==> src/rtl/csr_pkg.sv <==
// Shared types for the CSR access controller.
// Holds privilege, op, state encodings and address-field positions.
package csr_pkg;

  typedef enum logic [1:0] {
    PRIV_U = 2'd0,
    PRIV_S = 2'd1,
    PRIV_M = 2'd3
  } priv_mode_t;

  typedef enum logic [1:0] {
    OP_NONE = 2'b00,
    OP_RW   = 2'b01,
    OP_RS   = 2'b10,
    OP_RC   = 2'b11
  } csr_op_t;

  localparam logic [2:0] F3_CSRRW  = 3'b001;
  localparam logic [2:0] F3_CSRRS  = 3'b010;
  localparam logic [2:0] F3_CSRRC  = 3'b011;
  localparam logic [2:0] F3_CSRRWI = 3'b101;
  localparam logic [2:0] F3_CSRRSI = 3'b110;
  localparam logic [2:0] F3_CSRRCI = 3'b111;

  typedef enum logic [1:0] {
    ST_IDLE,
    ST_READ,
    ST_WRITE,
    ST_RESP
  } csr_ctrl_state_t;

  // addr[11:10] = read-only field, addr[9:8] = lowest privilege
  localparam int         RO_HI   = 11;
  localparam int         PRIV_LO = 8;
  localparam logic [1:0] RO_ENC  = 2'b11;

  function automatic csr_op_t f3_op(input logic [2:0] f3);
    return csr_op_t'(f3[1:0]);
  endfunction

endpackage

==> src/rtl/csr_legal_check.sv <==
// Combinational legality check for a latched CSR instruction.
// addr_hi_i carries addr[11:8]: RO field then privilege field.
module csr_legal_check
  import csr_pkg::*;
(
  input  logic [2:0] funct3_i,
  input  logic [3:0] addr_hi_i,
  input  logic [4:0] rs1_field_i,
  input  logic [1:0] priv_mode_i,
  input  logic       csr_exists_i,
  output logic       illegal_o,
  output logic       do_read_o,
  output logic       do_write_o
);

  csr_op_t op;
  logic    unused_f3;

  assign op        = f3_op(funct3_i);
  assign unused_f3 = funct3_i[2];

  always_comb begin
    do_read_o  = 1'b1;
    do_write_o = 1'b1;
    unique case (op)
      OP_RW:   do_read_o  = 1'b1;
      default: do_write_o = (rs1_field_i != 5'd0);
    endcase
    if (op == OP_RW) begin
      do_write_o = 1'b1;
    end
    illegal_o = (op == OP_NONE)
              | !csr_exists_i
              | (priv_mode_i < addr_hi_i[1:0])
              | (do_write_o && addr_hi_i[3:2] == RO_ENC);
  end

  // rd==x0 only suppresses the read for RW; folded in by the top.
endmodule

==> src/rtl/csr_access_ctrl.sv <==
// Sequences one CSR read-modify-write per request between
// the pipeline and the CSR storage block.
module csr_access_ctrl
  import csr_pkg::*;
#(
  parameter int XLEN       = 32,
  parameter int CSR_ADDR_W = 12
) (
  input  logic                  clock,
  input  logic                  reset,
  input  logic                  req_valid,
  output logic                  req_ready,
  input  logic [2:0]            req_funct3,
  input  logic [CSR_ADDR_W-1:0] req_addr,
  input  logic [4:0]            req_rs1_field,
  input  logic [XLEN-1:0]       req_rs1_val,
  input  logic                  req_rd_is_x0,
  input  logic [1:0]            priv_mode,
  input  logic                  flush,
  output logic [CSR_ADDR_W-1:0] csr_addr,
  input  logic                  csr_exists,
  output logic                  csr_rd_en,
  input  logic [XLEN-1:0]       csr_rd_data,
  output logic                  csr_wr_en,
  output logic [XLEN-1:0]       csr_wr_data,
  output logic                  resp_valid,
  input  logic                  resp_ready,
  output logic [XLEN-1:0]       resp_rd_value,
  output logic                  resp_illegal,
  output logic                  busy
);

  csr_ctrl_state_t       state_q, state_d;
  logic [2:0]            f3_q, f3_d;
  logic [CSR_ADDR_W-1:0] addr_q, addr_d;
  logic [4:0]            rs1f_q, rs1f_d;
  logic [XLEN-1:0]       src_q, src_d;
  logic                  rdx0_q, rdx0_d;
  logic [XLEN-1:0]       rv_q, rv_d;
  logic                  ill_q, ill_d;

  logic            illegal, do_read, do_write, chk_rd;
  logic [XLEN-1:0] old_val, new_val;

  csr_legal_check u_legal (
    .funct3_i    (f3_q),
    .addr_hi_i   (addr_q[RO_HI:PRIV_LO]),
    .rs1_field_i (rs1f_q),
    .priv_mode_i (priv_mode),
    .csr_exists_i(csr_exists),
    .illegal_o   (illegal),
    .do_read_o   (chk_rd),
    .do_write_o  (do_write)
  );

  assign do_read = chk_rd && !(f3_op(f3_q) == OP_RW && rdx0_q);

  always_ff @(posedge clock or posedge reset) begin
    if (reset) begin
      state_q <= ST_IDLE;
      f3_q    <= '0;
      addr_q  <= '0;
      rs1f_q  <= '0;
      src_q   <= '0;
      rdx0_q  <= 1'b0;
      rv_q    <= '0;
      ill_q   <= 1'b0;
    end else begin
      state_q <= state_d;
      f3_q    <= f3_d;
      addr_q  <= addr_d;
      rs1f_q  <= rs1f_d;
      src_q   <= src_d;
      rdx0_q  <= rdx0_d;
      rv_q    <= rv_d;
      ill_q   <= ill_d;
    end
  end

  always_comb begin
    state_d     = state_q;
    f3_d        = f3_q;
    addr_d      = addr_q;
    rs1f_d      = rs1f_q;
    src_d       = src_q;
    rdx0_d      = rdx0_q;
    rv_d        = rv_q;
    ill_d       = ill_q;
    req_ready   = 1'b0;
    csr_rd_en   = 1'b0;
    csr_wr_en   = 1'b0;
    csr_wr_data = '0;
    resp_valid  = 1'b0;
    old_val     = '0;
    new_val     = '0;
    unique case (state_q)
      ST_IDLE: begin
        req_ready = 1'b1;
        if (req_valid) begin
          f3_d   = req_funct3;
          addr_d = req_addr;
          rs1f_d = req_rs1_field;
          src_d  = req_funct3[2]
                 ? {{(XLEN-5){1'b0}}, req_rs1_field}
                 : req_rs1_val;
          rdx0_d  = req_rd_is_x0;
          rv_d    = '0;
          ill_d   = 1'b0;
          state_d = ST_READ;
        end
      end
      ST_READ: begin
        csr_rd_en = do_read && !illegal && !flush;
        if (flush) begin
          state_d = ST_IDLE;
        end else if (illegal) begin
          ill_d   = 1'b1;
          rv_d    = '0;
          state_d = ST_RESP;
        end else begin
          state_d = ST_WRITE;
        end
      end
      ST_WRITE: begin
        // flush no longer matters: the commit is architectural
        old_val = do_read ? csr_rd_data : '0;
        unique case (f3_op(f3_q))
          OP_RS:   new_val = old_val | src_q;
          OP_RC:   new_val = old_val & ~src_q;
          default: new_val = src_q;
        endcase
        csr_wr_en   = do_write;
        csr_wr_data = new_val;
        rv_d        = old_val;
        state_d     = ST_RESP;
      end
      ST_RESP: begin
        resp_valid = 1'b1;
        if (resp_ready) begin
          state_d = ST_IDLE;
        end
      end
      default: state_d = ST_IDLE;
    endcase
  end

  assign csr_addr      = addr_q;
  assign resp_rd_value = rv_q;
  assign resp_illegal  = ill_q;
  assign busy          = (state_q != ST_IDLE);

endmodule

==> config.mk <==
export PLATFORM = asap7
export DESIGN_NAME = csr_access_ctrl
export DESIGN_NICKNAME = d
export VERILOG_FILES = /design/src/rtl/csr_pkg.sv /design/src/rtl/csr_legal_check.sv /design/src/rtl/csr_access_ctrl.sv
export SDC_FILE = /design/constraint.sdc
export NUM_CORES = 1
export LEC_CHECK = 0
export BUFFER_PORTS_ARGS = -buffer_cell BUFx2_ASAP7_75t_R
export CAP_MARGIN = 15
export CORE_MARGIN = 0.5
export CORE_UTILIZATION = 50
export CORNER = BC
export CTS_CLUSTER_SIZE = 10
export DETAILED_ROUTE_END_ITERATION = 8
export PLACE_DENSITY = 0.79
export SYNTH_ARGS = -nofsm -noshare
export SYNTH_HDL_FRONTEND = slang
export SYNTH_HIERARCHICAL = 1
export SYNTH_MINIMUM_KEEP_SIZE = 0
export SYNTH_SLANG_ARGS = --single-unit
export TNS_END_PERCENT = 5
==> constraint.sdc <==
# times in ps, capacitances in fF
create_clock -name clock -period 363 [get_ports clock]
set_input_delay 36.3 -clock clock [delete_from_list [all_inputs] [get_ports clock]]
set_output_delay 36.3 -clock clock [all_outputs]
set_load 3 [all_outputs]
# Word-level counts from Yosys, hierarchy flattened
# Index checks and enable logic that the tools add are counted.
[word_totals]
register_bits = 87
input_bits = 93
[classes]
magnitude_cmp = 1
eq_ne = 11
mux = 22
n_bitwise = 6
n_reduce_logical = 18
[ops]
columns = ["operator", "count"]
rows = [
  ["$mux W32", 6],
  ["$pmux W32 S3", 1],
  ["$pmux W32 S2", 1],
  ["$and A32 B32 Y32", 1],
  ["$not A32 Y32", 1],
  ["$or A32 B32 Y32", 1],
  ["$eq A2 B2 Y1 const B", 5],
  ["$mux W1", 9],
  ["$ne A2 B2 Y1 const B", 4],
  ["$pmux W2 S4", 1],
  ["$reduce_and A4 Y1", 2],
  ["$mux W2", 3],
  ["$reduce_bool A5 Y1", 1],
  ["$eq A2 B1 Y1 const B", 2],
  ["$logic_and A1 B1 Y1", 4],
  ["$logic_not A1 Y1", 4],
  ["$logic_not A2 Y1", 2],
  ["$reduce_and A2 Y1", 2],
  ["$reduce_bool A2 Y1", 2],
  ["$or A1 B1 Y1", 3],
  ["$reduce_bool A3 Y1", 1],
  ["$lt A2 B2 Y1", 1],
  ["$pmux W1 S2", 1],
]

# Longest topological paths before layout
# Gate-level depths: netlist (run 1).
[depth]
depth_word = 8
ltp_mapped = 9

# By module
# Netlist (run 1), hierarchy kept.
[modules_own_cells]
columns = ["module", "n_inst", "cells_each", "area_each_um2"]
rows = [
  ["csr_access_ctrl", 1, 479, 67.855],
  ["csr_legal_check", 1, 12, 1.225],
]

# Worst setup path before layout (run 1)
# No wires, ideal clock.
[synth_path]
path_type = "register -> register"
startpoint = "register f3_q[1]"
endpoint = "register rv_q[0], in the netlist resp_rd_value[0]"
setup_time_ps = 5.9
arrival_time_ps = 238.0
setup_slack_ps = 119.0
path_stages_with_launch = 10
n_path_buf = 2
synth_period_minus_slack_ps = 244.0
cell_sequence = "DFFASRHQNx1 INVx1 BUFx2 INVx1 AO211x2 AO211x2 INVx1 OR4x2 BUFx6f AO33x2"
[synth_between]
elab_chain_len = 6
word_cells_on_any_way = 12
cone_classes = "2 x eq/ne; 3 x mux; 3 x bitwise; 4 x reduce/logical"
[synth_lines]
columns = ["item", "line_no", "rtl"]
rows = [
  ["start, declared", "csr_access_ctrl.sv:34", "logic [2:0] f3_q, f3_d;"],
  ["start signal, assigned", "csr_access_ctrl.sv:61", "f3_q <= '0;"],
  ["start signal, assigned", "csr_access_ctrl.sv:70", "f3_q <= f3_d;"],
  ["$eq A2 B1 Y1", "csr_legal_check.sv:25, csr_legal_check.sv:29", ""],
  ["$mux W1", "csr_legal_check.sv:29", "if (op == OP_RW) begin"],
  ["via do_write", "csr_access_ctrl.sv:42", "logic illegal, do_read, do_write, chk_rd;"],
  ["$logic_and A1 B1 Y1", "csr_legal_check.sv:35", "| (do_write_o && addr_hi_i[3:2] == RO_ENC);"],
  ["$or A1 B1 Y1", "csr_legal_check.sv:35", ""],
  ["via illegal", "csr_access_ctrl.sv:42", ""],
  ["$ne A2 B2 Y1 (no line)", "--", ""],
  ["$reduce_and A4 Y1 (no line)", "--", ""],
  ["end signal, assigned", "csr_access_ctrl.sv:75", "rv_q <= rv_d;"],
  ["end, declared", "csr_access_ctrl.sv:39", "logic [XLEN-1:0] rv_q, rv_d;"],
]
# The timed path passes the listed nets, and every way through them passes these cells.
# A chain may end at the register's enable or synchronous reset.

# Final worst setup path (run 1)
[layout_path]
startpoint = "register f3_q[1]"
endpoint = "output csr_rd_en"
[layout_between]
elab_chain_len = 8
word_cells_on_any_way = 13
cone_classes = "1 x eq/ne; 2 x mux; 3 x bitwise; 7 x reduce/logical"
[layout_lines]
columns = ["item", "line_no", "rtl"]
rows = [
  ["$logic_not A2 Y1 / $eq A2 B1 Y1 (equally long branches)", "--", ""],
  ["$or A1 B1 Y1 / $mux W1 (equally long branches)", "csr_legal_check.sv:33, csr_legal_check.sv:29", ""],
  ["$or A1 B1 Y1 / $logic_and A1 B1 Y1 (equally long branches)", "csr_legal_check.sv:34, csr_legal_check.sv:35", ""],
  ["$or A1 B1 Y1", "csr_legal_check.sv:35", ""],
  ["$logic_not A1 Y1", "csr_access_ctrl.sv:113", "csr_rd_en = do_read && !illegal && !flush;"],
  ["$logic_and A1 B1 Y1 * (2 in a row)", "csr_access_ctrl.sv:113", ""],
  ["$mux W1 *", "csr_access_ctrl.sv:96", "unique case (state_q)"],
  ["end, declared", "csr_access_ctrl.sv:22", "output logic csr_rd_en,"],
]
# Mark *: on every way between the ends. The rest lies on a longest branch, timed or not.

==> results.py, run 1 <==
metrics = {
    "global_routing": {
        "grt_max_degree": 46,
        "grt_pass1_vias": 5224,
        "grt_pass1_wl_mm": 2.533,
        "grtUsageTotal_pct": 12.29,
        "overflow": 0,
    },
    "die": {
        "boundaryPins": 175,
        "fp.dieH_um": 12.70,
        "fp.dieW_um": 12.70,
        "start_util_pct": 50.80,
        "core_area_um2": 134.8,
        "rows": 43,
        "dieArea_um2": 161.3,
    },
    "drt": {
        "wl_m3_um": 786,
        "drtAntennaViolNets": 0,
        "drt_iter0_drc": 148,
        "drc": 0,
        "dr.pass1.iters": 4,
        "drt-total-wl_mm": 1.580,
        "wl_m4_um": 234,
        "vias_per_cell": 6.895,
        "dr_total_vias": 5626,
        "wl_m2_um": 498,
        "wl_per_cell_um": 1.936,
    },
    "hold_path": {
        "hold-path-cell-count": 2,
        "hold_path.class": "in2reg",
    },
    "synthesis": {
        "synth.avg_cell_area_um2": 0.1406,
        "synth_area_um2": 68.47,
        "syn_inst": 487,
        "yosysWarnings": 33,
    },
    "placed_design": {
        "gp_congestion": 0.5650,
        "hpwlAfterDp_mm": 1.119,
        "port_buffers": 174,
        "dp_slack_ps": 118.8,
        "dpl-instance-area_um2": 84.80,
    },
    "setup_path": {
        "start_kind": "flip-flop",
        "crit_cells": 6,
        "path_common_cell": "BUFx3",
        "cp_top_family": "buffers and inverters",
        "r2r_slack_ps": 116,
        "critical_path.max_stage_delay_ps": 47,
        "crit_required_ps": 327,
        "crit_type": "reg2out",
        "critical_path_buf_inv_count": 4,
        "worst-path-max-fanout": 33,
        "arrival_ps": 258,
        "cpMaxStageDelayCell": "DFFASRHQNx1",
        "path_cells": "INVx1 > BUFx3 > OR3x1 > BUFx3 > AND5x1 > BUFx2",
        "critPathCaptureType": "primary output",
        "rr_worst_depth": 7,
    },
    "power": {
        "leakage_nw": 41.25,
        "vdd_drop_max_v": 0.006378,
        "power.density_nw_per_um2": 22660,
    },
    "run_status": {
        "status": "complete, no violations",
    },
    "cells_and_area": {
        "finalNetCount": 818,
        "syn_to_final_growth_pct": 26.23,
        "drive_above_1_share_pct": 43.29,
        "final_common_cell": "BUFx2",
        "n_antenna_cell": 0,
        "mostFrequentLayoutCells": "BUFx2 (176), INVx1 (90), TIEHIx1 (88)",
        "postLayoutCellArea_um2": 86.43,
    },
    "sta": {
        "slew_viol_final": 0,
        "tns_ps": 0,
        "fmax_mhz": 3394,
        "skew_ps": 2.930,
        "post-route-period-util_pct": 81.16,
        "timing_hold_violations_final": 0,
        "period_needed_ps": 294.6,
        "fin_ws_ps": 68.39,
        "tightest_slew_ps": 156.9,
        "slew_headroom_pct": 50.97,
        "rsz0062_at_grt": "false",
        "setup_violations": 0,
    },
    "clocking": {
        "htree_num_levels": 3,
        "clock_latency_ps": 48,
        "clock_path_buffers": 2,
        "cts_tree": "built",
        "cts_resized": 0,
        "cts.sinks": 87,
        "clk_pin_slew_ps": 20,
        "cts-root-buf": "BUFx4",
        "numCtsBuffers": 9,
    },
    "job": {
        "drv_cap": 0,
    },
}
final timing paths:
| check | startpoint | endpoint |
|---|---|---|
| min in group asynchronous | reset | resp_rd_value[16]$_DFFE_PP0P_ |
| setup reg to reg | f3_q[1]$_DFFE_PP0P_ | resp_rd_value[22]$_DFFE_PP0P_ |
| hold / removal | csr_rd_data[10] | resp_rd_value[10]$_DFFE_PP0P_ |
| hold reg to reg | src_q[20]$_DFFE_PP0P_ | src_q[20]$_DFFE_PP0P_ |
| setup / recovery | f3_q[1]$_DFFE_PP0P_ | csr_rd_en |
| max in group asynchronous | reset | csr_addr[4]$_DFFE_PP0P_ |
worst register-to-register path: stages (launching register included):
cell,delay [ps]
DFFASRHQNx1,47
INVx1,16
INVx1,11
AO211x2,23
AO211x2,21
INVx1,8
OR4x2,65
AO33x2,51
flip-flops by register name, indices dropped and copies added, names as in the netlist:
| name | count |
|---|---|
| csr_addr | 12 |
| f3_q | 2 |
| rdx0_q | 1 |
| resp_illegal | 1 |
| resp_rd_value | 32 |
| rs1f_q | 5 |
| src_q | 32 |
| state_q | 2 |
through the flow:
| step | std cells | util (%) | total power, mW | hold slack [ps] |
|---|---|---|---|---|
| floorplan | 573 | - | 1.527 | 39.86 |
| global placement | 799 | 62.91 | 1.738 | 40.84 |
| detailed placement | 799 | 62.91 | 1.756 | 41.17 |
| CTS | 816 | 64.12 | 1.957 | 2.566 |
| global route | 816 | 64.12 | 2.023 | 0.6335 |
| finish | 816 | 64.12 | 1.958 | 4.202 |
power by group:
part           internal, mW  leakage, nW  switching, mW
sequential            0.599         9.71          0.138
combinational         0.451         30.4          0.561
clock                0.0829         1.16          0.126
final cells by class:
class                   instances  area (um^2)
inverters                      92        4.112
well taps                      86        2.508
multi-input cells             265        27.99
repair buffers                182        13.43
clock inverters                 5       0.3937
clock buffers                  11        1.166
tie cells                      88        3.849
flip-flops and latches         87        32.98
fillers                       730        48.36
routing by layer:
layer	global-route usage, %	part of all wire (%)
M7	0	0
M6	0	0
M5	4.140	3.9
M4	4.675	15
M3	24.55	50
M2	27.14	32
what timing repair did:
item | CTS | global route
setup buffers | 0 | 0
hold buffers | 1 | 0
hold endpoints to repair | 1 | 0
Power figures use the tool's default switching activity.
==> run 2, diff against run 1 <==
==> constraint.sdc (replaced) <==
# times in ps, capacitances in fF
create_clock -name clock -period 300 [get_ports clock]
set_input_delay 30 -clock clock [delete_from_list [all_inputs] [get_ports clock]]
set_output_delay 30 -clock clock [all_outputs]
set_load 3 [all_outputs]
==> run 2 against run 1 <==
Clock-buffer cell count rose by 2; register-to-register slack lost 62 ps; first-iteration DRC count is 37% higher; via count rose by 5.6%; sequential power up 21%; clock power rose by 50%; total power increased by 25%; critical endpoint is now csr_wr_data[17]; largest power group unchanged.
==> results.py, run 2 (synthesized netlist as in run 1, its figures left out) <==
metrics = {
    "cells_and_area": {
        "final_common_cell": "BUFx2",
        "finalNetCount": 878,
        "nFillCells": 686,
        "final_util_pct": 67.73,
        "postLayoutCellArea_um2": 91.30,
        "drive_above_1_share_pct": 47.59,
        "stdcell_count": 876,
        "mostFrequentLayoutCells": "BUFx2 (234), INVx1 (90), TIEHIx1 (88)",
        "n_antenna_cell": 0,
        "syn_to_final_growth_pct": 33.35,
    },
    "placed_design": {
        "gp_congestion": 0.5729,
        "hpwlAfterDp_mm": 1.103,
        "dp_slack_ps": 59.93,
        "port_buffers": 174,
        "dpl-instance-area_um2": 84.88,
        "placed_cells": 800,
    },
    "power": {
        "power.density_nw_per_um2": 26830,
        "totalPowerFinal_mw": 2.450,
        "leakage_nw": 44.45,
        "vdd_drop_max_v": 0.007898,
    },
    "setup_path": {
        "path_cells": "INVx6 > AND2x2 > OA21x2 > BUFx2",
        "arrival_ps": 242,
        "worst-path-max-fanout": 32,
        "crit_required_ps": 270,
        "cpMaxStageDelayCell": "DFFASRHQNx1",
        "critPathCaptureType": "primary output",
        "crit_type": "reg2out",
        "critical_path.max_stage_delay_ps": 76,
        "start_kind": "flip-flop",
    },
    "hold_path": {
        "hold_path.class": "in2reg",
    },
    "global_routing": {
        "grtUsageTotal_pct": 12.72,
        "grt_max_degree": 54,
        "overflow": 0,
        "grt_pass1_wl_mm": 2.645,
        "grt_pass1_vias": 5554,
    },
    "clocking": {
        "cts_setup_buffers": 0,
        "clock_latency_ps": 48,
        "clock_path_buffers": 2,
        "postCtsHoldBufs": 56,
        "numCtsBuffers": 9,
        "cts_tree": "built",
        "cts.sinks": 87,
        "htree_num_levels": 3,
        "clk_pin_slew_ps": 20,
        "cts-root-buf": "BUFx4",
        "cts_resized": 0,
    },
    "die": {
        "rows": 43,
        "fp.dieH_um": 12.70,
        "dieArea_um2": 161.3,
        "start_util_pct": 50.80,
        "core_area_um2": 134.8,
        "boundaryPins": 175,
        "fp.dieW_um": 12.70,
    },
    "sta": {
        "tightest_slew_ps": 158.4,
        "post-route-period-util_pct": 90.60,
        "fmax_mhz": 3679,
        "fin_ws_ps": 28.19,
        "slew_viol_final": 0,
        "timing_hold_violations_final": 0,
        "setup_violations": 0,
        "slew_headroom_pct": 50.51,
        "hold_slack_ps": 0.8320,
        "tns_ps": 0,
        "rsz0062_at_grt": "false",
        "skew_ps": 2.860,
        "period_needed_ps": 271.8,
    },
    "drt": {
        "drtAntennaViolNets": 0,
        "dr_total_vias": 5939,
        "vias_per_cell": 6.780,
        "wl_per_cell_um": 1.878,
        "drt-total-wl_mm": 1.645,
        "dr.pass1.iters": 4,
        "drt_iter0_drc": 203,
        "drc": 0,
    },
    "run_status": {
        "status": "complete, no violations",
    },
    "job": {
        "drv_cap": 0,
    },
}
==> run 2: cell count changes in the layout (fill, tap and decap cells not counted) <==
cell / change
BUFx2: +58
BUFx12: +3
INVx3: -2
BUFx3: +1
==> run 2: final timing paths <==
path / start / end / slack (ps) / cells after the start
min: req_rs1_val[21] / src_q[21]$_DFFE_PP0P_ / 0.8 / 4
max: state_q[1]$_DFFE_PP0P_ / csr_wr_data[17] / 28 / 4
max reg2reg: f3_q[1]$_DFFE_PP0P_ / resp_rd_value[18]$_DFFE_PP0P_ / 54 / 7
min reg2reg: src_q[30]$_DFFE_PP0P_ / src_q[30]$_DFFE_PP0P_ / 41 / 1
min in group asynchronous: reset / src_q[16]$_DFFE_PP0P_ / 3 / 2
max in group asynchronous: reset / csr_addr[3]$_DFFE_PP0P_ / 213 / 3
==> run 2: where the power goes <==
group / total [mW] / internal [mW] / switching, mW
combinational: 1.25 / 0.558 / 0.688
clock: 0.313 / 0.160 / 0.154
sequential: 0.890 / 0.724 / 0.166
total: 2.45 / 1.44 / 1.01
==> run 2: per-layer routing <==
| layer | vias up | GRT usage, % | routed length [um] |
|---|---|---|---|
| M7 | - | 0 | 0 |
| M6 | 0 | 0 | 0 |
| M5 | 2 | 4.731 | 76 |
| M4 | 111 | 4.331 | 233 |
| M3 | 549 | 25.86 | 816 |
| M2 | 3099 | 27.67 | 518 |
| M1 | 2178 | - | - |
==> run 2: final cells by class <==
| class | count | area [um^2] | share of cell area (%) |
|---|---|---|---|
| clock buffer | 13 | 1.793 | 1.964 |
| tie | 88 | 3.849 | 4.216 |
| inverter | 92 | 4.112 | 4.503 |
| sequential | 87 | 32.98 | 36.12 |
| timing repair buffer | 242 | 17.82 | 19.51 |
| multi-input combinational | 265 | 27.99 | 30.66 |
| clock inverter | 3 | 0.2479 | 0.2715 |
| tap | 86 | 2.508 | 2.747 |
==> run 2: worst max-delay path: cells and delay by family (launching register included) <==
| family | cells | cell delay (ps) |
|---|---|---|
| buffers and inverters | 2 | 33 |
| AOI/OAI and AO/OA | 1 | 26 |
| DFF | 1 | 76 |
| and+or+nand+nor | 1 | 51 |
